This design was run with modified .lib files in place of the original ASAP7 PDK's. Gate delays, capacitances and power were changed (see the excerpt below), so these are not the results of the original ASAP7. The PDK's .lef, .gds and wire RC files are unchanged.

## config.mk

```make
export PLATFORM = asap7
export DESIGN_NAME = multicycle_control_unit_flat
export DESIGN_NICKNAME = d
export VERILOG_FILES = /design/src/rtl/multicycle_control_unit_if.sv /design/src/rtl/multicycle_control_unit.sv /design/src/flat_wrapper.sv
export SDC_FILE = /design/constraint.sdc
export NUM_CORES = 1
export LEC_CHECK = 0
export BC_NLDM_LIB_FILES = /design/modified/asap7sc7p5t_AO_RVT_FF_nldm_211120.lib /design/modified/asap7sc7p5t_INVBUF_RVT_FF_nldm_220122.lib /design/modified/asap7sc7p5t_OA_RVT_FF_nldm_211120.lib /design/modified/asap7sc7p5t_SIMPLE_RVT_FF_nldm_211120.lib /design/modified/asap7sc7p5t_SEQ_RVT_FF_nldm_220123.lib
export BUFFER_PORTS_ARGS = -buffer_cell BUFx2_ASAP7_75t_R
export CAP_MARGIN = 15
export CORE_UTILIZATION = 40
export CORNER = BC
export DETAILED_ROUTE_END_ITERATION = 6
export GPL_TIMING_DRIVEN = 0
export PLACE_DENSITY_LB_ADDON = 0.05
export SYNTH_ARGS = -nofsm -noshare
export SYNTH_HDL_FRONTEND = slang
export SYNTH_SLANG_ARGS = --single-unit
```

## constraint.sdc

```tcl
# times in ps, capacitances in fF
create_clock -name clk -period 230 [get_ports clk]
set_input_delay 23 -clock clk [delete_from_list [all_inputs] [get_ports clk]]
set_output_delay 23 -clock clk [all_outputs]
set_load 3 [all_outputs]
```

## src/rtl/multicycle_control_unit_if.sv

```systemverilog
// Control bundle between the multicycle sequencer and the shared datapath.
// master = the control unit, slave = the datapath side.
interface multicycle_control_unit_if #(
  parameter int ALUOP_W = 3
);
  logic [5:0]         OpCode;
  logic               MemReady;
  logic               PCWrite;
  logic               PCWriteCond;
  logic               IorD;
  logic               IRWrite;
  logic               MemRead;
  logic               MemWrite;
  logic               MemtoReg;
  logic               RegDst;
  logic               RegWrite;
  logic               ALUSrcA;
  logic [1:0]         ALUSrcB;
  logic [1:0]         PCSource;
  logic               BranchNe;
  logic [ALUOP_W-1:0] ALUOp;
  logic               InstrDone;
  logic               IllegalOp;
  logic               Halted;

  modport master (
    input  OpCode, MemReady,
    output PCWrite, PCWriteCond, IorD, IRWrite,
    output MemRead, MemWrite, MemtoReg, RegDst,
    output RegWrite, ALUSrcA, ALUSrcB, PCSource,
    output BranchNe, ALUOp, InstrDone, IllegalOp,
    output Halted
  );

  modport slave (
    output OpCode, MemReady,
    input  PCWrite, PCWriteCond, IorD, IRWrite,
    input  MemRead, MemWrite, MemtoReg, RegDst,
    input  RegWrite, ALUSrcA, ALUSrcB, PCSource,
    input  BranchNe, ALUOp, InstrDone, IllegalOp,
    input  Halted
  );
endinterface

```

## src/rtl/multicycle_control_unit.sv

```systemverilog
// Multicycle MIPS control FSM: FETCH/DECODE/EXEC/MEM/WB sequencing
// with MemReady stalls and a trap-or-skip policy for illegal opcodes.
module multicycle_control_unit #(
  parameter int ALUOP_W         = 3,
  parameter bit TRAP_ON_ILLEGAL = 1'b1
) (
  input  logic clk,
  input  logic rst,
  multicycle_control_unit_if.master bus
);

  localparam logic [5:0] OP_R    = 6'b000000;
  localparam logic [5:0] OP_LW   = 6'b100011;
  localparam logic [5:0] OP_SW   = 6'b101011;
  localparam logic [5:0] OP_BEQ  = 6'b000100;
  localparam logic [5:0] OP_BNE  = 6'b000101;
  localparam logic [5:0] OP_ADDI = 6'b001000;
  localparam logic [5:0] OP_J    = 6'b000010;

  localparam logic [ALUOP_W-1:0] AOP_ADD = '0;
  localparam logic [ALUOP_W-1:0] AOP_SUB = ALUOP_W'(1);
  localparam logic [ALUOP_W-1:0] AOP_FN  = ALUOP_W'(2);

  typedef enum logic [3:0] {
    S_RST_IDLE, S_FETCH,  S_DECODE, S_EXEC_R,
    S_R_WB,     S_EXEC_I, S_I_WB,   S_MEM_ADDR,
    S_MEM_RD,   S_LW_WB,  S_MEM_WR, S_BRANCH,
    S_JUMP,     S_HALT
  } state_t;

  state_t     r_state;
  state_t     w_next;
  logic [5:0] r_op;

  logic w_is_r, w_is_mem, w_is_br, w_is_i, w_is_j;

  assign w_is_r   = bus.OpCode == OP_R;
  assign w_is_mem = bus.OpCode == OP_LW || bus.OpCode == OP_SW;
  assign w_is_br  = bus.OpCode == OP_BEQ || bus.OpCode == OP_BNE;
  assign w_is_i   = bus.OpCode == OP_ADDI;
  assign w_is_j   = bus.OpCode == OP_J;

  always_ff @(posedge clk) begin
    if (rst) begin
      r_state <= S_RST_IDLE;
      r_op    <= '0;
    end else begin
      r_state <= w_next;
      if (r_state == S_DECODE)
        r_op <= bus.OpCode;
    end
  end

  always_comb begin
    w_next          = r_state;
    bus.PCWrite     = 1'b0;
    bus.PCWriteCond = 1'b0;
    bus.IorD        = 1'b0;
    bus.IRWrite     = 1'b0;
    bus.MemRead     = 1'b0;
    bus.MemWrite    = 1'b0;
    bus.MemtoReg    = 1'b0;
    bus.RegDst      = 1'b0;
    bus.RegWrite    = 1'b0;
    bus.ALUSrcA     = 1'b0;
    bus.ALUSrcB     = 2'b00;
    bus.PCSource    = 2'b00;
    bus.BranchNe    = 1'b0;
    bus.ALUOp       = AOP_ADD;
    bus.InstrDone   = 1'b0;
    bus.IllegalOp   = 1'b0;
    bus.Halted      = 1'b0;
    unique case (r_state)
      S_RST_IDLE: w_next = S_FETCH;
      S_FETCH: begin
        bus.MemRead = 1'b1;
        bus.ALUSrcB = 2'b01;
        bus.IRWrite = bus.MemReady;
        bus.PCWrite = bus.MemReady;
        if (bus.MemReady) w_next = S_DECODE;
      end
      S_DECODE: begin
        bus.ALUSrcB = 2'b11;
        unique case (1'b1)
          w_is_r:   w_next = S_EXEC_R;
          w_is_mem: w_next = S_MEM_ADDR;
          w_is_br:  w_next = S_BRANCH;
          w_is_i:   w_next = S_EXEC_I;
          w_is_j:   w_next = S_JUMP;
          default: begin
            bus.IllegalOp = 1'b1;
            w_next = TRAP_ON_ILLEGAL ? S_HALT : S_FETCH;
          end
        endcase
      end
      S_EXEC_R: begin
        bus.ALUSrcA = 1'b1;
        bus.ALUOp   = AOP_FN;
        w_next      = S_R_WB;
      end
      S_R_WB: begin
        bus.RegDst    = 1'b1;
        bus.RegWrite  = 1'b1;
        bus.InstrDone = 1'b1;
        w_next        = S_FETCH;
      end
      S_EXEC_I: begin
        bus.ALUSrcA = 1'b1;
        bus.ALUSrcB = 2'b10;
        w_next      = S_I_WB;
      end
      S_I_WB: begin
        bus.RegWrite  = 1'b1;
        bus.InstrDone = 1'b1;
        w_next        = S_FETCH;
      end
      S_MEM_ADDR: begin
        bus.ALUSrcA = 1'b1;
        bus.ALUSrcB = 2'b10;
        w_next = (r_op == OP_LW) ? S_MEM_RD : S_MEM_WR;
      end
      S_MEM_RD: begin
        bus.MemRead = 1'b1;
        bus.IorD    = 1'b1;
        if (bus.MemReady) w_next = S_LW_WB;
      end
      S_LW_WB: begin
        bus.MemtoReg  = 1'b1;
        bus.RegWrite  = 1'b1;
        bus.InstrDone = 1'b1;
        w_next        = S_FETCH;
      end
      S_MEM_WR: begin
        bus.MemWrite  = 1'b1;
        bus.IorD      = 1'b1;
        bus.InstrDone = bus.MemReady;
        if (bus.MemReady) w_next = S_FETCH;
      end
      S_BRANCH: begin
        bus.ALUSrcA     = 1'b1;
        bus.ALUOp       = AOP_SUB;
        bus.PCWriteCond = 1'b1;
        bus.PCSource    = 2'b01;
        bus.BranchNe    = r_op == OP_BNE;
        bus.InstrDone   = 1'b1;
        w_next          = S_FETCH;
      end
      S_JUMP: begin
        bus.PCWrite   = 1'b1;
        bus.PCSource  = 2'b10;
        bus.InstrDone = 1'b1;
        w_next        = S_FETCH;
      end
      S_HALT: bus.Halted = 1'b1;
      default: w_next = S_RST_IDLE;
    endcase
  end

endmodule

```

## src/flat_wrapper.sv

```systemverilog
// flat-port wrapper written by rule: the top's interface ports become plain ports
module multicycle_control_unit_flat 
#(
  parameter int ALUOP_W         = 3,
  parameter bit TRAP_ON_ILLEGAL = 1'b1
)
  (clk, rst, bus_OpCode, bus_MemReady, bus_PCWrite, bus_PCWriteCond, bus_IorD, bus_IRWrite, bus_MemRead, bus_MemWrite, bus_MemtoReg, bus_RegDst, bus_RegWrite, bus_ALUSrcA, bus_ALUSrcB, bus_PCSource, bus_BranchNe, bus_ALUOp, bus_InstrDone, bus_IllegalOp, bus_Halted);
  multicycle_control_unit_if #(.ALUOP_W(ALUOP_W)) bus_i ();
  input  logic clk;
  input  logic rst;
  input wire logic [$bits(bus_i.OpCode)-1:0] bus_OpCode;
  input wire logic [$bits(bus_i.MemReady)-1:0] bus_MemReady;
  output wire logic [$bits(bus_i.PCWrite)-1:0] bus_PCWrite;
  output wire logic [$bits(bus_i.PCWriteCond)-1:0] bus_PCWriteCond;
  output wire logic [$bits(bus_i.IorD)-1:0] bus_IorD;
  output wire logic [$bits(bus_i.IRWrite)-1:0] bus_IRWrite;
  output wire logic [$bits(bus_i.MemRead)-1:0] bus_MemRead;
  output wire logic [$bits(bus_i.MemWrite)-1:0] bus_MemWrite;
  output wire logic [$bits(bus_i.MemtoReg)-1:0] bus_MemtoReg;
  output wire logic [$bits(bus_i.RegDst)-1:0] bus_RegDst;
  output wire logic [$bits(bus_i.RegWrite)-1:0] bus_RegWrite;
  output wire logic [$bits(bus_i.ALUSrcA)-1:0] bus_ALUSrcA;
  output wire logic [$bits(bus_i.ALUSrcB)-1:0] bus_ALUSrcB;
  output wire logic [$bits(bus_i.PCSource)-1:0] bus_PCSource;
  output wire logic [$bits(bus_i.BranchNe)-1:0] bus_BranchNe;
  output wire logic [$bits(bus_i.ALUOp)-1:0] bus_ALUOp;
  output wire logic [$bits(bus_i.InstrDone)-1:0] bus_InstrDone;
  output wire logic [$bits(bus_i.IllegalOp)-1:0] bus_IllegalOp;
  output wire logic [$bits(bus_i.Halted)-1:0] bus_Halted;
  assign bus_i.OpCode = bus_OpCode;
  assign bus_i.MemReady = bus_MemReady;
  assign bus_PCWrite = bus_i.PCWrite;
  assign bus_PCWriteCond = bus_i.PCWriteCond;
  assign bus_IorD = bus_i.IorD;
  assign bus_IRWrite = bus_i.IRWrite;
  assign bus_MemRead = bus_i.MemRead;
  assign bus_MemWrite = bus_i.MemWrite;
  assign bus_MemtoReg = bus_i.MemtoReg;
  assign bus_RegDst = bus_i.RegDst;
  assign bus_RegWrite = bus_i.RegWrite;
  assign bus_ALUSrcA = bus_i.ALUSrcA;
  assign bus_ALUSrcB = bus_i.ALUSrcB;
  assign bus_PCSource = bus_i.PCSource;
  assign bus_BranchNe = bus_i.BranchNe;
  assign bus_ALUOp = bus_i.ALUOp;
  assign bus_InstrDone = bus_i.InstrDone;
  assign bus_IllegalOp = bus_i.IllegalOp;
  assign bus_Halted = bus_i.Halted;
  multicycle_control_unit #(.ALUOP_W(ALUOP_W), .TRAP_ON_ILLEGAL(TRAP_ON_ILLEGAL)) u_core (.clk(clk), .rst(rst), .bus(bus_i));
endmodule
```

## asap7_excerpts/config.mk

```make
# Excerpt of asap7/config.mk
# A value set with ?= is a default, which the design's own settings replace.
export DONT_USE_CELLS          = *x1p*_ASAP7* *xp*_ASAP7*
export DONT_USE_CELLS          += SDF* ICG*
export MIN_ROUTING_LAYER       ?= M2
export MIN_CLK_ROUTING_LAYER   ?= M4
export MAX_ROUTING_LAYER       ?= M7
```

## asap7_excerpts/tech.lef

```lef
# Excerpt of asap7/lef/asap7_tech_1x_201209.lef
LAYER M1
  TYPE ROUTING ;
  DIRECTION VERTICAL ;
  PITCH 0.036 ;
  WIDTH 0.018 ;
END M1
LAYER M2
  TYPE ROUTING ;
  DIRECTION HORIZONTAL ;
  WIDTH 0.018 ;
  PITCH 0.045 0.036 ;
END M2
LAYER M3
  TYPE ROUTING ;
  DIRECTION VERTICAL ;
  PITCH 0.036 ;
  WIDTH 0.018 ;
END M3
LAYER M4
  TYPE ROUTING ;
  DIRECTION HORIZONTAL ;
  PITCH 0.048 ;
  WIDTH 0.024 ;
END M4
LAYER M5
  TYPE ROUTING ;
  DIRECTION VERTICAL ;
  PITCH 0.048 ;
  WIDTH 0.024 ;
END M5
LAYER M6
  TYPE ROUTING ;
  DIRECTION HORIZONTAL ;
  PITCH 0.064 ;
  WIDTH 0.032 ;
END M6
LAYER M7
  TYPE ROUTING ;
  DIRECTION VERTICAL ;
  PITCH 0.064 ;
  WIDTH 0.032 ;
  TYPE ROUTING ;
  DIRECTION VERTICAL ;
END M7
# Excerpt of asap7/lef/asap7sc7p5t_28_R_1x_220121a.lef
SITE asap7sc7p5t
  CLASS CORE ;
  SIZE 0.054 BY 0.270 ;
END asap7sc7p5t
```

## asap7_excerpts/setRC.tcl

```tcl
# Excerpt of asap7/setRC.tcl
# kohm/um and fF/um, for estimates until the routed wires are extracted.
set_layer_rc -layer M2 -resistance 4.62311E-02 -capacitance 1.84542E-01
set_layer_rc -layer M3 -resistance 3.63251E-02 -capacitance 1.53955E-01
set_layer_rc -layer M4 -resistance 2.03083E-02 -capacitance 1.89434E-01
set_layer_rc -layer M5 -resistance 1.93005E-02 -capacitance 1.71593E-01
set_layer_rc -layer M6 -resistance 1.18619E-02 -capacitance 1.76146E-01
set_layer_rc -layer M7 -resistance 1.25311E-02 -capacitance 1.47030E-01
set_wire_rc -signal -resistance 3.23151E-02 -capacitance 1.73323E-01
set_wire_rc -clock -resistance 5.13971E-02 -capacitance 1.44549E-01
```

## asap7_excerpts/modified/cells.lib

```liberty
/* modified .lib (not the original values) */
/* Excerpt of the modified library that the flow read. Cells: for some kinds of gate, the type with
   the most instances after synthesis of the first run. Some cells of the worst setup path after
   layout of the first run are included. Some of that path's arcs have their delay table, with only
   the index points near the path's slews and loads. The other tables are samples, cut to their
   first index points. Units and nominal conditions, the same in each file, are given once. Other
   cells, attributes and tables are omitted. */
/* /design/modified/asap7sc7p5t_AO_RVT_FF_nldm_211120.lib (modified) */
library (asap7sc7p5t_AO_RVT_FF_nldm_211120) {
  delay_model : table_lookup;
  capacitive_load_unit (1,ff);
  leakage_power_unit : "1pW";
  time_unit : "1ps";
  voltage_unit : "1V";
  nom_voltage : 0.77;
  lu_table_template (delay_template_7x7_x1) {
    variable_1 : input_net_transition;
    variable_2 : total_output_net_capacitance;
  }
  cell (AO21x1_ASAP7_75t_R) {
    area : 0.08748;
    leakage_power () {
      value : 53.3098;
    }
    pin (Y) {
      direction : output;
      function : "(A1 * A2) + (B)";
      timing () {
        related_pin : "A1";
        timing_sense : positive_unate;
        timing_type : combinational;
        cell_rise (delay_template_7x7_x1) {
          index_1 ("5, 10");
          index_2 ("0.72, 1.44");
          values ( \
            "12.0594, 14.2841", \
            "12.9181, 15.1464" \
          );
        }
      }
    }
    pin (A1) {
      direction : input;
      capacitance : 0.688209;
    }
    pin (A2) {
      direction : input;
      capacitance : 0.703932;
    }
    pin (B) {
      direction : input;
      capacitance : 0.704254;
    }
  }
}
/* /design/modified/asap7sc7p5t_INVBUF_RVT_FF_nldm_220122.lib (modified) */
library (asap7sc7p5t_INVBUF_RVT_FF_nldm_211120) {
  lu_table_template (delay_template_7x7_x1) {
    variable_1 : input_net_transition;
    variable_2 : total_output_net_capacitance;
  }
  cell (BUFx2_ASAP7_75t_R) {
    area : 0.0729;
    leakage_power () {
      value : 73.062;
    }
    pin (Y) {
      direction : output;
      function : "A";
    }
    pin (A) {
      direction : input;
      capacitance : 0.698221;
    }
  }
  cell (BUFx3_ASAP7_75t_R) {
    area : 0.08748;
    pin (Y) {
      direction : output;
      function : "A";
      timing () {
        related_pin : "A";
        timing_sense : positive_unate;
        timing_type : combinational;
        cell_rise (delay_template_7x7_x1) {
          index_1 ("10, 20, 40");
          index_2 ("1.44, 2.88, 5.76, 11.52");
          values ( \
            "16.541, 18.6198, 22.2571, 28.9441", \
            "19.9401, 22.0437, 25.6969, 32.3297", \
            "24.4402, 26.6219, 30.3162, 37.0653" \
          );
        }
      }
    }
    pin (A) {
      direction : input;
      capacitance : 0.839151;
    }
  }
  cell (INVx1_ASAP7_75t_R) {
    area : 0.04374;
    leakage_power () {
      value : 29.3546;
    }
    pin (Y) {
      direction : output;
      function : "!A";
      timing () {
        related_pin : "A";
        timing_sense : negative_unate;
        timing_type : combinational;
        cell_rise (delay_template_7x7_x1) {
          index_1 ("5, 10, 20");
          index_2 ("0.72, 1.44, 2.88");
          values ( \
            "5.0451, 6.96343, 10.7198", \
            "6.48081, 8.59696, 12.3364", \
            "8.51261, 11.3235, 15.7528" \
          );
        }
      }
    }
    pin (A) {
      direction : input;
      capacitance : 0.861482;
    }
  }
}
/* /design/modified/asap7sc7p5t_OA_RVT_FF_nldm_211120.lib (modified) */
library (asap7sc7p5t_OA_RVT_FF_nldm_211120) {
  lu_table_template (delay_template_7x7_x1) {
    variable_1 : input_net_transition;
    variable_2 : total_output_net_capacitance;
  }
  power_lut_template (power_template_7x7_x1) {
    variable_1 : input_transition_time;
    variable_2 : total_output_net_capacitance;
  }
  cell (OA211x2_ASAP7_75t_R) {
    area : 0.11664;
    leakage_power () {
      value : 70.3168;
    }
    pin (Y) {
      direction : output;
      function : "(A1 * B * C) + (A2 * B * C)";
      timing () {
        related_pin : "A1";
        timing_sense : positive_unate;
        timing_type : combinational;
        cell_rise (delay_template_7x7_x1) {
          index_1 ("5, 10, 20");
          index_2 ("1.44, 2.88, 5.76");
          values ( \
            "16.8423, 19.3518, 23.4966", \
            "18.0775, 20.5037, 24.6684", \
            "20.4555, 22.9407, 27.0897" \
          );
        }
      }
      internal_power () {
        related_pin : "C";
        when : "(!A1 * A2 * B)";
        rise_power (power_template_7x7_x1) {
          index_1 ("5, 10, 20");
          index_2 ("1.44, 2.88, 5.76");
          values ( \
            "0.195916, 0.201037, 0.20892", \
            "0.194099, 0.199047, 0.206998", \
            "0.191844, 0.196024, 0.198462" \
          );
        }
      }
    }
    pin (A1) {
      direction : input;
      capacitance : 0.660223;
    }
    pin (A2) {
      direction : input;
      capacitance : 0.695911;
    }
    pin (B) {
      direction : input;
      capacitance : 0.533161;
    }
    pin (C) {
      direction : input;
      capacitance : 0.545658;
    }
  }
}
/* /design/modified/asap7sc7p5t_SIMPLE_RVT_FF_nldm_211120.lib (modified) */
library (asap7sc7p5t_SIMPLE_RVT_FF_nldm_250407) {
  lu_table_template (delay_template_7x7) {
    variable_1 : input_net_transition;
    variable_2 : total_output_net_capacitance;
  }
  power_lut_template (power_template_7x7) {
    variable_1 : input_transition_time;
    variable_2 : total_output_net_capacitance;
  }
  cell (AND2x2_ASAP7_75t_R) {
    area : 0.08748;
    cell_leakage_power : 49.3503;
    leakage_power () {
      value : 49.3503;
    }
    pin (Y) {
      direction : output;
      function : "(A * B)";
      internal_power () {
        related_pin : "B";
        rise_power (power_template_7x7) {
          index_1 ("5, 10");
          index_2 ("1.44, 2.88");
          values ( \
            "0.519727, 0.537082", \
            "0.511868, 0.527038" \
          );
        }
      }
    }
    pin (A) {
      direction : input;
      capacitance : 0.593803;
    }
    pin (B) {
      direction : input;
      capacitance : 0.605862;
    }
  }
  cell (AND3x4_ASAP7_75t_R) {
    area : 0.20412;
    pin (Y) {
      direction : output;
      function : "(A * B * C)";
      timing () {
        related_pin : "A";
        timing_sense : positive_unate;
        timing_type : combinational;
        cell_rise (delay_template_7x7) {
          index_1 ("10, 20");
          index_2 ("2.88, 5.76");
          values ( \
            "31.2252, 35.7699", \
            "35.4876, 40.0138" \
          );
        }
      }
    }
    pin (A) {
      direction : input;
      capacitance : 1.13952;
    }
    pin (B) {
      direction : input;
      capacitance : 1.09275;
    }
    pin (C) {
      direction : input;
      capacitance : 1.13;
    }
  }
  cell (AND4x1_ASAP7_75t_R) {
    area : 0.10206;
    pin (Y) {
      direction : output;
      function : "(A * B * C * D)";
      timing () {
        related_pin : "A";
        timing_sense : positive_unate;
        timing_type : combinational;
        cell_rise (delay_template_7x7) {
          index_1 ("10, 20");
          index_2 ("0.72, 1.44");
          values ( \
            "31.0955, 35.5369", \
            "35.086, 39.5072" \
          );
        }
      }
    }
    pin (A) {
      direction : input;
      capacitance : 0.69047;
    }
    pin (B) {
      direction : input;
      capacitance : 0.644552;
    }
    pin (C) {
      direction : input;
      capacitance : 0.642717;
    }
    pin (D) {
      direction : input;
      capacitance : 0.661559;
    }
  }
  cell (AND4x2_ASAP7_75t_R) {
    area : 0.11664;
    pin (Y) {
      direction : output;
      function : "(A * B * C * D)";
      timing () {
        related_pin : "D";
        timing_sense : positive_unate;
        timing_type : combinational;
        cell_rise (delay_template_7x7) {
          index_1 ("5, 10, 20");
          index_2 ("1.44, 2.88");
          values ( \
            "40.4883, 45.5284", \
            "41.4497, 46.49", \
            "43.0629, 48.0973" \
          );
        }
      }
    }
    pin (A) {
      direction : input;
      capacitance : 0.68969;
    }
    pin (B) {
      direction : input;
      capacitance : 0.644324;
    }
    pin (C) {
      direction : input;
      capacitance : 0.641935;
    }
    pin (D) {
      direction : input;
      capacitance : 0.660553;
    }
  }
  cell (MAJx2_ASAP7_75t_R) {
    area : 0.13122;
    cell_leakage_power : 67.5153;
    leakage_power () {
      value : 67.5153;
    }
    pin (Y) {
      direction : output;
      function : "(A * B) + (A * C) + (B * C)";
      timing () {
        related_pin : "A";
        timing_sense : positive_unate;
        timing_type : combinational;
        cell_rise (delay_template_7x7) {
          index_1 ("5, 10, 20");
          index_2 ("1.44, 2.88, 5.76");
          values ( \
            "17.0807, 19.7233, 24.2441", \
            "18.5652, 21.2038, 25.7135", \
            "21.5018, 24.1325, 28.6317" \
          );
        }
      }
    }
    pin (A) {
      direction : input;
      capacitance : 0.7393;
    }
    pin (B) {
      direction : input;
      capacitance : 1.40078;
    }
    pin (C) {
      direction : input;
      capacitance : 1.20631;
    }
  }
  cell (NAND2x1_ASAP7_75t_R) {
    area : 0.08748;
    cell_leakage_power : 68.6414;
    leakage_power () {
      value : 68.6414;
    }
    pin (Y) {
      direction : output;
      function : "(!A) + (!B)";
      timing () {
        related_pin : "A";
        timing_sense : negative_unate;
        timing_type : combinational;
        cell_rise (delay_template_7x7) {
          index_1 ("5, 10");
          index_2 ("0.72, 1.44");
          values ( \
            "10.6243, 13.3674", \
            "12.8698, 15.6292" \
          );
        }
      }
    }
    pin (A) {
      direction : input;
      capacitance : 1.11135;
    }
    pin (B) {
      direction : input;
      capacitance : 1.11297;
    }
  }
  cell (NOR2x1_ASAP7_75t_R) {
    area : 0.08748;
    cell_leakage_power : 33.0285;
    leakage_power () {
      value : 33.0285;
    }
    pin (Y) {
      direction : output;
      function : "(!A * !B)";
    }
    pin (A) {
      direction : input;
      capacitance : 1.29643;
    }
    pin (B) {
      direction : input;
      capacitance : 1.31399;
    }
  }
  cell (NOR2x2_ASAP7_75t_R) {
    area : 0.1458;
    pin (Y) {
      direction : output;
      function : "(!A * !B)";
      timing () {
        related_pin : "B";
        timing_sense : negative_unate;
        timing_type : combinational;
        cell_rise (delay_template_7x7) {
          index_1 ("5, 10, 20");
          index_2 ("1.44, 2.88");
          values ( \
            "7.7954, 10.329", \
            "9.57485, 12.2618", \
            "11.8496, 15.4088" \
          );
        }
      }
    }
    pin (A) {
      direction : input;
      capacitance : 2.50889;
    }
    pin (B) {
      direction : input;
      capacitance : 2.64963;
    }
  }
  cell (OR4x1_ASAP7_75t_R) {
    area : 0.10206;
    cell_leakage_power : 47.1202;
    leakage_power () {
      value : 47.1202;
    }
    pin (Y) {
      direction : output;
      function : "(A) + (B) + (C) + (D)";
      timing () {
        related_pin : "A";
        timing_sense : positive_unate;
        timing_type : combinational;
        cell_rise (delay_template_7x7) {
          index_1 ("5, 10, 20");
          index_2 ("0.72, 1.44, 2.88");
          values ( \
            "12.4857, 15.0636, 19.8984", \
            "14.2697, 16.8507, 21.6996", \
            "16.7288, 19.3614, 24.2515" \
          );
        }
      }
    }
    pin (A) {
      direction : input;
      capacitance : 0.775177;
    }
    pin (B) {
      direction : input;
      capacitance : 0.724101;
    }
    pin (C) {
      direction : input;
      capacitance : 0.722554;
    }
    pin (D) {
      direction : input;
      capacitance : 0.743923;
    }
  }
  cell (TIELOx1_ASAP7_75t_R) {
    area : 0.04374;
    cell_leakage_power : 1.30807;
    leakage_power () {
      value : 1.30807;
    }
    pin (L) {
      direction : output;
      function : "0";
    }
  }
  cell (XNOR2x2_ASAP7_75t_R) {
    area : 0.16038;
    cell_leakage_power : 86.4444;
    leakage_power () {
      value : 86.4444;
    }
    pin (Y) {
      direction : output;
      function : "(A * B) + (!A * !B)";
      timing () {
        related_pin : "A";
        timing_sense : non_unate;
        timing_type : combinational;
        cell_rise (delay_template_7x7) {
          index_1 ("5, 10, 20");
          index_2 ("1.44, 2.88");
          values ( \
            "27.1632, 30.1335", \
            "28.6768, 31.6542", \
            "31.3259, 34.2995" \
          );
        }
      }
    }
    pin (A) {
      direction : input;
      capacitance : 1.4502;
    }
    pin (B) {
      direction : input;
      capacitance : 1.35922;
    }
  }
}
/* /design/modified/asap7sc7p5t_SEQ_RVT_FF_nldm_220123.lib (modified) */
library (asap7sc7p5t_SEQ_RVT_FF_nldm_220123) {
  lu_table_template (delay_template_7x7) {
    variable_1 : input_net_transition;
    variable_2 : total_output_net_capacitance;
  }
  power_lut_template (passive_power_template_7x1) {
    variable_1 : input_transition_time;
  }
  cell (DFFHQNx1_ASAP7_75t_R) {
    area : 0.2916;
    leakage_power () {
      value : 110.01;
    }
    pin (QN) {
      direction : output;
      function : "IQN";
      timing () {
        related_pin : "CLK";
        timing_sense : non_unate;
        timing_type : rising_edge;
        cell_fall (delay_template_7x7) {
          index_1 ("10, 20");
          index_2 ("1.44, 2.88");
          values ( \
            "44.7805, 51.714", \
            "48.0397, 54.9659" \
          );
        }
      }
    }
    pin (CLK) {
      direction : input;
      capacitance : 0.51157;
      internal_power () {
        when : "(!D * !QN)";
        fall_power (passive_power_template_7x1) {
          index_1 ("5, 10, 20");
          values ( \
            "0.832129, 0.825412, 0.819434" \
          );
        }
      }
    }
    pin (D) {
      direction : input;
      capacitance : 0.608923;
    }
    ff (IQN,IQNN) {
      clocked_on : "CLK";
      next_state : "!D";
    }
  }
}
```

(results with the modified .lib)
* Cells and area after synthesis of the first run, for the excerpt's cell types *
instances and area
  cell type                      count  total area (sq um)
  OA211x2                        13     1.516
  INVx1                          11     0.481
  DFFHQNx1                       10     2.916
  AND2x2                         8      0.700
  NAND2x1                        8      0.700
  BUFx2                          8      0.583
  AO21x1                         5      0.437
  OR4x1                          4      0.408
  NOR2x1                         4      0.350
  AND4x1                         3      0.306
  XNOR2x2                        1      0.160
  NOR2x2                         1      0.146
  MAJx2                          1      0.131
  AND4x2                         1      0.117
  BUFx3                          1      0.087
  TIELOx1                        1      0.044
  types not in the excerpt (15)  34     3.703
  all cells                      114    12.787

* Worst setup path after layout of the first run, arc by arc *
Extracted parasitics: loads include the wires, and delays are computed at the effective capacitance, not at the whole load.

start of the path
  path type = reg2out
  launch clock arrival = 38.4 ps

arc by arc
  cell type  pins       edges         input wire delay (ps)  slew at the input (ps)  output load (fF)  cell delay (ps)
  DFFHQNx1   CLK -> QN  rise -> fall  0.0                    19.4                    1.78              49.4
  BUFx6f     A -> Y     fall -> fall  0.2                    23.4                    4.65              22.6
  NOR2x2     B -> Y     fall -> rise  0.9                    10.8                    2.09              10.9
  AND3x4     A -> Y     rise -> rise  0.2                    17.4                    2.16              33.2
  AND4x1     A -> Y     rise -> rise  0.2                    14.5                    0.71              32.8
  AND4x2     D -> Y     rise -> rise  0.0                    16.2                    0.98              40.8
  BUFx3      A -> Y     rise -> rise  0.1                    16.2                    3.13              21.0

at the end point
  arrival = 251.1 ps
  required time = 207.0 ps
  slack = -44.1 ps

(results with the modified .lib)
==> run_results.csv, run 1 <==
group,metric,value,unit
pwr,power.share.sequential,17.3,%
clocking,clkLatencyLatePin,38,ps
global_route,grt_pass1_vias,1267,
setup_path,cp_slowest_stage_delay,49,ps
detailed_routing,drt_iter0_drc,26,
setup_path,criticalPathCategory,"flop to primary output",
layout,fin_nets,177,
outcome,violations,"negative setup slack",
clocking,path_clk_slew,19,ps
timing,relSlewSlack,85.54,%
setup_path,critical-path-top-delay-family,"simple AND/OR/NAND/NOR gates",
layout,drive_gt1_share,62.87,%
layout,num_antenna_cells,0,
logic_synthesis,yosys_warnings,1,
timing,setup_viol,21,
global_route,grt_start_max_net_pins,11,
clocking,cts_max_level,1,
setup_path,crit_fanout,2,
placement,gp_congestion,0.4822,
logic_synthesis,synth_nets,123,
global_route,track_usage,7.289,%
logic_synthesis,seq_area_frac_synth,22.81,%
worst_hold_path,worst_hold_path_type,"input port to flop",
detailed_routing,dr.pass1.iters,2,
timing,drv_slew,0,
timing,fmax,3648,MHz
timing,worst_slack,-44.10,ps
setup_path,cp_num_buf_inv,2,
logic_synthesis,ys_ff_latch,10,
setup_path,cp.arrival,251,ps
job,maxCapViolations,0,
detailed_routing,drc_errors,0,
logic_synthesis,syn-cell-area,12.79,um2
clocking,clockBufferDepth,2,
setup_path,critical_path_required,207,ps
timing,final.period_utilization,119.2,%
setup_path,path_cells,"BUFx6f -> NOR2x2 -> AND3x4 -> AND4x1 -> AND4x2 -> BUFx3",
logic_synthesis,syn_area_per_cell,0.1122,um2
placement,dp_hpwl,229.4,um
detailed_routing,highest_layer,"M5",
global_route,grt_overflow,0,
logic_synthesis,synthCells,114,
die,die_x,7.653,um
layout,finalNonFillerCells,207,
timing,worstMarginPinSlew,46.28,ps
pwr,internal_power,611.5,uW
layout,stdcell_area,20.56,um2
placement,placed_cells,182,
detailed_routing,m3_wirelength,168,um
placement,place_area,16.10,um2
layout,syn_to_final_growth,60.77,%
pwr,p_switching,352.3,uW
detailed_routing,ant_nets,0,
detailed_routing,vias,1284,
clocking,cts-root-buf,"BUFx2",
pwr,clockPowerShare,7.9,%
die,core_area,30.33,um2
logic_synthesis,synth_cell_types,31,
layout,final_common_cell,"BUFx3",
timing,fin_crit,274.1,ps
pwr,p_per_area,46890,nW/um2
placement,io_buffers,28,
placement,post-place-ws,-16.85,ps
die,rows,20,
detailed_routing,post_drt_wl_per_cell,1.715,um
worst_hold_path,min_path_cells,2,
detailed_routing,drt-m2-wl,140,um
clocking,cts.sinks,10,
setup_path,crit_cells,6,
clocking,cts_buffers,3,
outcome,status,"complete, but fails checks",
pwr,p_leak,12.52,nW
detailed_routing,route.m4.wl,28,um
pwr,finalPower,963.9,uW
setup_path,startpoint_type,"flop",
die,die_area,58.57,um2
setup_path,slowest_stage,"DFFHQNx1",
global_route,grt_pass1_wl,550,um
timing,finalHoldViolCount,0,
detailed_routing,routed_via_density,6.203,
layout,layout_common_cells,"25 x BUFx3, 17 x BUFx6f, 17 x BUFx2",
setup_path,cp-end-kind,"primary output",
pwr,peakVddDrop,28.66,mV
die,start_util,42.17,%
pwr,combPwrFrac,74.8,%
timing,fin_worst_skew,2.247,ps
setup_path,reg2reg_depth,9,
timing,grt_setup_unrepaired,"true",
timing,hold_slack,5.558,ps
clocking,cts_tree,"done",
pwr,swShare,36.55,%
die,die_h,7.653,um
detailed_routing,drt-total-wl,355,um
die,io-pin-count,30,
[sequential cells by signal, summed over array words and instances (netlist names)]
name,count
u_core.r_op,6
u_core.r_state,4
[area by class of cell]
class,count,area [um2]
Tie cell,1,0.04374
Inverter,13,0.6269
Fill cell,181,9.769
Sequential cell,10,2.960
Buffer,9,1.268
Tap cell,40,1.166
Clock buffer,4,0.3937
Timing Repair Buffer,50,5.059
Multi-Input combinational cell,80,9.040
[power groups by stage]
stage / combinational, mW / sequential [mW] / clock [mW]
final: 0.721 / 0.166 / 0.0765
after global routing: 0.743 / 0.168 / 0.0783
after CTS: 0.678 / 0.166 / 0.0769
after detailed placement: 0.438 / 0.174 / 0
after global placement: 0.436 / 0.175 / 0
after floorplan: 0.345 / 0.171 / 0
[kinds of logic after synthesis]
group | share of synthesized area, %
and+or+nand+nor | 33.52
AOI/OAI and AO/OA | 28.73
buffers and inverters | 11.06
DFF | 22.81
xor gates and xnor gates | 2.509
adders and majority gates | 1.026
other | 0.3421
[path summary, 6_finish.rpt]
kind | start | to | slack (ps)
max reg2reg | u_core.r_state[0]$_SDFFE_PP0P_ | u_core.r_state[3]$_SDFFE_PP0P_ | -6
min | bus_OpCode[4] | u_core.r_op[4]$_SDFFE_PP0P_ | 6
min reg2reg | u_core.r_op[2]$_SDFFE_PP0P_ | u_core.r_op[2]$_SDFFE_PP0P_ | 58
max | u_core.r_state[1]$_SDFFE_PP0P_ | bus_BranchNe | -44
[routing by layer]
layer,vias to the layer above,track usage [%]
M7,-,0
M4,21,1.484
M5,0,3.463
M6,0,0
M2,679,16.04
M3,76,14.52
M1,508,-
[stage by stage]
stage / TNS [ps] / util, %
final: -360.9 / 67.79
after CTS: -317.9 / 65.34
after global routing: -450.6 / 67.79
after floorplan: 0 / -
after global placement: -25.33 / 53.08
after detailed placement: -24.97 / 53.08
[synth_stat cells]
cell | instances | share of area (%)
OA211x2 | 13 | 12
INVx1 | 11 | 3.8
DFFHQNx1 | 10 | 23
AND2x2 | 8 | 5.5
AND3x1 | 8 | 5.5
BUFx2 | 8 | 4.6
NAND2x1 | 8 | 5.5
AO21x1 | 5 | 3.4
NOR2x1 | 4 | 2.7
OR4x1 | 4 | 3.2
AND4x1 | 3 | 2.4
AOI21x1 | 3 | 2.7
OA21x2 | 3 | 2.4
OR2x2 | 3 | 2.1
OR3x1 | 3 | 2.1
AOI211x1 | 2 | 2.7
INVx2 | 2 | 0.91
OAI21x1 | 2 | 1.8
OR5x1 | 2 | 1.8
AND3x2 | 1 | 0.80
AND4x2 | 1 | 0.91
AO221x1 | 1 | 1.1
AO32x1 | 1 | 0.91
BUFx3 | 1 | 0.68
BUFx6f | 1 | 1.1
MAJx2 | 1 | 1.0
NOR2x2 | 1 | 1.1
OA31x2 | 1 | 1.7
TIELOx1 | 1 | 0.34
XNOR2x2 | 1 | 1.3
XOR2x2 | 1 | 1.3
[timing repair]
action                                  4_1_cts  5_1_grt
endpoints found under the setup margin       18       21
hold buffers                                  1        0
gates cloned                                  2        0
hold endpoints to repair                      2        0
pin swaps                                     9        5
gates resized for setup                      57       17
setup buffers                                16        4
[worst reg2reg max path, stage delays in order (launching register included)]
cell	delay, ps
DFFHQNx2	64
BUFx3	26
BUFx6f	19
BUFx6f	19
BUFx6f	16
XOR2x2	25
OA21x2	15
AO21x1	17
AOI21x1	11
OA31x2	17
Note: power is estimated with default switching activity, not from simulation.
==> run 2: changes to the inputs <==
--- a/config.mk
+++ b/config.mk
@@ -8,6 +8,7 @@
 export BC_NLDM_LIB_FILES = /design/modified/asap7sc7p5t_AO_RVT_FF_nldm_211120.lib /design/modified/asap7sc7p5t_INVBUF_RVT_FF_nldm_220122.lib /design/modified/asap7sc7p5t_OA_RVT_FF_nldm_211120.lib /design/modified/asap7sc7p5t_SIMPLE_RVT_FF_nldm_211120.lib /design/modified/asap7sc7p5t_SEQ_RVT_FF_nldm_220123.lib
 export BUFFER_PORTS_ARGS = -buffer_cell BUFx2_ASAP7_75t_R
 export CAP_MARGIN = 15
+export CORE_ASPECT_RATIO = 1.2
 export CORE_UTILIZATION = 40
 export CORNER = BC
 export DETAILED_ROUTE_END_ITERATION = 6
(results with the modified .lib)
==> run_results.csv, run 2 (synthesis results as in run 1) <==
group,metric,value,unit
outcome,status,"complete, but fails checks",
outcome,violations,"negative setup slack",
setup_path,criticalPathCategory,"flop to primary output",
detailed_routing,drc_errors,0,
pwr,p_per_area,45330,nW/um2
timing,grt_setup_unrepaired,"true",
setup_path,slowest_stage,"DFFHQNx2",
setup_path,cp.arrival,252,ps
layout,final_common_cell,"BUFx2",
worst_hold_path,hp-start,"bus_OpCode[4]",
setup_path,path_cells,"NOR2x2 -> AND3x4 -> AND4x1 -> AND4x2 -> BUFx3",
timing,worstMarginPinSlew,45.23,ps
pwr,p_switching,338.7,uW
worst_hold_path,min_to,"u_core.r_op[4]$_SDFFE_PP0P_",
worst_hold_path,worst_hold_path_type,"input port to flop",
global_route,grt_overflow,0,
job,maxCapViolations,0,
setup_path,rrSetupSlack,7,ps
layout,largestRegisters,"u_core.r_op: 6 flops, u_core.r_state: 4 flops",
setup_path,timing.rr.end,"u_core.r_op[2]$_SDFFE_PP0P_",
timing,fmax,3630,MHz
setup_path,reg2reg_depth,6,
global_route,grt_pass1_wl,524,um
layout,stdcell_area,19.52,um2
clocking,cts_tree,"done",
detailed_routing,post_drt_wl_per_cell,1.580,um
timing,drv_slew,0,
timing,worst_slack,-45.46,ps
pwr,finalPower,885.1,uW
layout,drive_gt1_share,61.96,%
global_route,grt_pass1_vias,1173,
layout,largest_reg_flops,6,
placement,dp_hpwl,227.9,um
timing,relSlewSlack,85.87,%
detailed_routing,dr.pass1.iters,2,
pwr,swShare,38.26,%
die,die_area,58.67,um2
detailed_routing,m3_wirelength,168,um
layout,num_antenna_cells,0,
timing,fin_crit,275.5,ps
timing,final.period_utilization,119.8,%
setup_path,cp_slowest_stage_delay,64,ps
pwr,clockPowerShare,5.3,%
layout,postLayoutCoreUtil,64.07,%
setup_path,crit_fanout,4,
clocking,cts.sinks,10,
global_route,track_usage,6.798,%
clocking,clockBufferDepth,2,
pwr,combPwrFrac,75.4,%
clocking,cts-root-buf,"BUFx2",
layout,largest-register,"u_core.r_op",
timing,fin_worst_skew,2.078,ps
setup_path,r2r_start,"u_core.r_state[1]$_SDFFE_PP0P_",
setup_path,critical_path_required,207,ps
pwr,power.share.sequential,19.4,%
global_route,grt_start_max_net_pins,11,
pwr,internal_power,546.4,uW
placement,place_area,16.21,um2
placement,gp_congestion,0.4863,
pwr,p_leak,11.08,nW
die,die_x,7.161,um
timing,finalHoldViolCount,0,
detailed_routing,vias,1239,
detailed_routing,routed_via_density,5.986,
die,io-pin-count,30,
detailed_routing,ant_nets,0,
setup_path,cp-end-kind,"primary output",
worst_hold_path,min_path_cells,2,
layout,fin_nets,174,
detailed_routing,drt_iter0_drc,19,
detailed_routing,drt-total-wl,327,um
layout,syn_to_final_growth,52.68,%
die,start_util,41.96,%
placement,io_buffers,28,
setup_path,startpoint_type,"flop",
clocking,path_clk_slew,16,ps
die,die_h,8.193,um
timing,setup_viol,14,
die,core_area,30.47,um2
die,rows,22,
clocking,cts_buffers,3,
detailed_routing,route.m4.wl,29,um
pwr,peakVddDrop,19.55,mV
layout,layout_common_cells,"28 x BUFx2, 17 x BUFx3, 13 x OA211x2",
clocking,clkLatencyLatePin,38,ps
clocking,cts_max_level,1,
detailed_routing,drt-m2-wl,123,um
run 2: changes by cell type in the layout (fill, tap and decap cells not counted), sizes merged:
| cell | change |
|---|---|
| BUF | -4 |
run 2: timing repair:
action	4_1_cts	5_1_grt
setup endpoints to repair	18	18
setup buffers	9	9
pin swaps	1	7
endpoints found under the hold margin	0	1
gates cloned	1	0
hold buffers	0	1
resized for setup	20	28
run 2: layer usage:
layer / part of all wire (%) / GRT usage, % / vias up
M1: - / - / 501
M2: 38 / 14.00 / 666
M3: 51 / 14.59 / 60
M4: 8.9 / 2.798 / 12
M5: 1.8 / 1.432 / 0
M6: 0 / 0 / 0
M7: 0 / 0 / -
run 2: how the worst max path moves through the flow:
| stage | start | endpoint | slack [ps] | depth (start not counted) |
|---|---|---|---|---|
| 6_report | u_core.r_state[0]$_SDFFE_PP0P_ | bus_BranchNe | -45 | 5 |
| 5_1_grt | u_core.r_state[0]$_SDFFE_PP0P_ | bus_BranchNe | -51 | 5 |
| 4_1_cts | u_core.r_state[0]$_SDFFE_PP0P_ | bus_BranchNe | -45 | 5 |
| 3_5_place_dp | u_core.r_state[0]$_SDFFE_PP0P_ | bus_BranchNe | -18 | 5 |
| 3_3_place_gp | u_core.r_state[3]$_SDFFE_PP0P_ | bus_BranchNe | -16 | 5 |
| 2_1_floorplan | u_core.r_state[0]$_SDFFE_PP0P_ | bus_BranchNe | 3 | 4 |
run 2: per-stage QoR:
stage	setup slack, ps	TNS [ps]	instances	hold slack, ps
6_report	-45.46	-254.4	207	7.555
5_1_grt	-51.23	-334.9	207	7.687
4_1_cts	-44.77	-263.1	198	0.1647
3_5_place_dp	-17.51	-26.90	186	39.40
3_3_place_gp	-16.34	-22.88	186	40.01
2_1_floorplan	3.159	0	114	15.86
run 2: final cells by class:
cell class,instances,area [um2]
buffer,8,0.9040
multi-input combinational,80,8.923
sequential,10,2.960
fill,169,10.95
tap,44,1.283
tie,1,0.04374
clock buffer,3,0.2187
inverter,13,0.6561
timing repair buffer,48,4.534
run 2: power by group through the flow:
stage,sequential (mW),clock (mW),combinational [mW]
after detailed placement,0.175,0,0.436
after global placement,0.174,0,0.436
after global routing,0.173,0.0482,0.686
final,0.171,0.0467,0.667
after CTS,0.170,0.0462,0.529
after floorplan,0.171,0,0.345
run 2: worst max-delay path: cells and delay by family (launching register included):
family / cells / cell delay [ps]
buffers and inverters: 1 / 21
DFF: 1 / 64
and+or+nand+nor: 4 / 128
==> run 3: changes to the inputs <==
--- a/config.mk
+++ b/config.mk
@@ -5,13 +5,16 @@
 export SDC_FILE = /design/constraint.sdc
 export NUM_CORES = 1
 export LEC_CHECK = 0
+export ABC_AREA = 1
 export BC_NLDM_LIB_FILES = /design/modified/asap7sc7p5t_AO_RVT_FF_nldm_211120.lib /design/modified/asap7sc7p5t_INVBUF_RVT_FF_nldm_220122.lib /design/modified/asap7sc7p5t_OA_RVT_FF_nldm_211120.lib /design/modified/asap7sc7p5t_SIMPLE_RVT_FF_nldm_211120.lib /design/modified/asap7sc7p5t_SEQ_RVT_FF_nldm_220123.lib
 export BUFFER_PORTS_ARGS = -buffer_cell BUFx2_ASAP7_75t_R
 export CAP_MARGIN = 15
 export CORE_ASPECT_RATIO = 1.2
 export CORE_UTILIZATION = 40
 export CORNER = BC
+export CTS_BUF_LIST = BUFx16f_ASAP7_75t_R
 export DETAILED_ROUTE_END_ITERATION = 6
+export GPL_ROUTABILITY_DRIVEN = 0
 export GPL_TIMING_DRIVEN = 0
 export PLACE_DENSITY_LB_ADDON = 0.05
 export SYNTH_ARGS = -nofsm -noshare
(results with the modified .lib)
==> run_results.csv, run 3 <==
group,metric,value,unit
outcome,status,"complete, but fails checks",
outcome,violations,"negative setup slack",
setup_path,reg2reg_depth,8,
setup_path,critical_path_required,207,ps
logic_synthesis,synthCells,130,
detailed_routing,drc_errors,0,
pwr,peakVddDrop,30.02,mV
logic_synthesis,ys_dominant_reg_cell,"DFFHQNx1",
logic_synthesis,syn-cell-area,14.13,um2
detailed_routing,routed_via_density,5.301,
timing,drv_slew,0,
die,die_area,63.19,um2
layout,num_antenna_cells,0,
logic_synthesis,yosys_warnings,1,
logic_synthesis,synth-async-reset-ratio,0,%
setup_path,criticalPathCategory,"flop to primary output",
clocking,cts_tree,"done",
worst_hold_path,worst_hold_path_type,"input port to flop",
worst_hold_path,hp-start,"bus_OpCode[5]",
global_route,grt_start_max_net_pins,11,
timing,finalHoldViolCount,0,
detailed_routing,ant_nets,0,
logic_synthesis,synth_nets,139,
timing,fin_crit,259.0,ps
logic_synthesis,synth_largest_area_cell,"DFFHQNx1",
timing,worst_slack,-28.97,ps
timing,worstMarginPinSlew,41.24,ps
detailed_routing,vias,1198,
timing,fmax,3861,MHz
clocking,clkLatencyLatePin,36,ps
layout,largest_reg_flops,6,
clocking,cts.sinks,10,
timing,fin_worst_skew,1.134,ps
placement,io_buffers,26,
die,die_x,7.425,um
logic_synthesis,synthTopCellsByArea,"DFFHQNx1 21%, NOR2x1 11%, NAND2x1 8.0%, AO21x1 7.4%, INVx1 6.5%",
job,maxCapViolations,0,
placement,dp_hpwl,234.5,um
logic_synthesis,synthTopCellsByCount,"21 x INVx1, 18 x NOR2x1, 13 x NAND2x1",
setup_path,startpoint_type,"flop",
timing,final.period_utilization,112.6,%
timing,relSlewSlack,87.11,%
die,core_area,33.20,um2
die,die_h,8.510,um
timing,setup_viol,12,
layout,largest-register,"u_core.r_op",
logic_synthesis,synth_top_cell_area_share,20.64,%
global_route,grt_pass1_wl,486,um
setup_path,cp.arrival,236,ps
clocking,clockBufferDepth,2,
detailed_routing,dr.pass1.iters,4,
die,rows,23,
layout,final_common_cell,"BUFx3",
setup_path,timing.rr.end,"u_core.r_state[3]$_SDFFE_PP0P_",
pwr,p_leak,12.36,nW
layout,drive_gt1_share,51.11,%
detailed_routing,drt_iter0_drc,18,
global_route,grt_overflow,0,
detailed_routing,drt-total-wl,299,um
clocking,cts_buffers,3,
worst_hold_path,min_path_cells,2,
clocking,cts_max_level,1,
die,start_util,42.56,%
logic_synthesis,syn_area_per_cell,0.1087,um2
layout,finalNonFillerCells,226,
layout,postLayoutCoreUtil,64.12,%
clocking,cts_hold_buf,0,
die,io-pin-count,30,
global_route,grt_pass1_vias,1148,
layout,fin_nets,190,
timing,grt_setup_unrepaired,"true",
layout,syn_to_final_growth,50.67,%
setup_path,r2r_start,"u_core.r_state[3]$_SDFFE_PP0P_",
logic_synthesis,seq_area_frac_synth,20.64,%
logic_synthesis,ys_ff_latch,10,
clocking,path_clk_slew,8,ps
setup_path,crit_fanout,5,
clocking,cts-root-buf,"BUFx16f",
pwr,p_per_area,49830,nW/um2
global_route,track_usage,6.003,%
timing,hold_slack,5.590,ps
worst_hold_path,min_to,"u_core.r_op[5]$_SDFFE_PP0P_",
layout,layout_common_cells,"28 x BUFx3, 21 x INVx1, 14 x BUFx2",
detailed_routing,post_drt_wl_per_cell,1.323,um
setup_path,cp-end-kind,"primary output",
placement,placed_cells,202,
logic_synthesis,yosysMostFrequentCell,"INVx1",
timing,fin_tns_setup,-147.8,ps
setup_path,rrSetupSlack,7,ps
logic_synthesis,synth_cell_types,32,
layout,largestRegisters,"u_core.r_op: 6 flops, u_core.r_state: 4 flops",
[run 3: where the power goes]
group | switching [mW] | total (mW) | internal, mW
Combinational | 0.332 | 0.685 | 0.353
Clock | 0.0373 | 0.205 | 0.168
Sequential | 0.0344 | 0.171 | 0.136
Total | 0.403 | 1.06 | 0.657
[run 3: final cells by class]
| class | instances | area [um2] |
|---|---|---|
| inverter | 26 | 1.341 |
| tie | 1 | 0.04374 |
| clock buffer | 3 | 0.9623 |
| clock inverter | 1 | 0.04374 |
| timing repair buffer | 46 | 4.359 |
| buffer | 7 | 0.7727 |
| multi-input combinational | 86 | 9.462 |
| sequential | 10 | 2.960 |
| fill | 194 | 11.91 |
| tap | 46 | 1.341 |
[run 3: worst max-delay path by stage]
stage                                        start  cells past startpoint          end  slack, ps
finish              u_core.r_state[3]$_SDFFE_PP0P_                      6  bus_ALUSrcA        -29
detailed placement  u_core.r_state[3]$_SDFFE_PP0P_                      6  bus_ALUSrcA        -16
global placement    u_core.r_state[3]$_SDFFE_PP0P_                      6  bus_ALUSrcA        -15
CTS                 u_core.r_state[3]$_SDFFE_PP0P_                      6  bus_ALUSrcA        -27
floorplan           u_core.r_state[3]$_SDFFE_PP0P_                      5  bus_ALUSrcA          9
global route        u_core.r_state[3]$_SDFFE_PP0P_                      6  bus_ALUSrcA        -33
[run 3: logic make-up (layout without fill, tap and decap cells)]
| family | count (synthesis) | after routing | share of synthesized area (%) |
|---|---|---|---|
| AND/OR/NAND/NOR | 49 | 49 | 34.88 |
| AO/OA/AOI/OAI | 37 | 37 | 29.62 |
| flip-flops | 10 | 10 | 20.64 |
| buffers and inverters | 33 | 83 | 14.55 |
| other | 1 | 1 | 0.3096 |
[run 3: repair_timing]
| action | in CTS | in global routing |
|---|---|---|
| pin swaps | 2 | 2 |
| setup endpoints to repair | 18 | 21 |
| setup buffers | 13 | 7 |
| gates resized for setup | 25 | 16 |
[run 3: critical path, cell delays in order, from the launching register on]
cell	delay [ps]
DFFHQNx2	64
NAND2x2	33
INVx3	9
AND2x4	24
AO21x2	19
OR3x2	28
BUFx3	20
[run 3: through the flow]
stage	total power, mW	cell area (um2)	setup slack [ps]
after floorplan	0.5505	14.13	8.960
after global placement	0.6418	17.36	-14.72
after detailed placement	0.6430	17.36	-15.57
after CTS	0.9899	20.21	-27.05
after global routing	1.090	21.29	-33.09
final	1.061	21.29	-28.97
[run 3: layer usage]
| metal | routed length (um) | track usage (%) | vias up | part of all wire (%) |
|---|---|---|---|---|
| M7 | 0 | 0 | - | 0 |
| M6 | 0 | 0 | 0 | 0 |
| M5 | 15 | 2.601 | 0 | 5.0 |
| M4 | 19 | 2.038 | 21 | 6.4 |
| M3 | 164 | 13.45 | 53 | 55 |
| M2 | 99 | 10.94 | 615 | 33 |
| M1 | - | - | 509 | - |
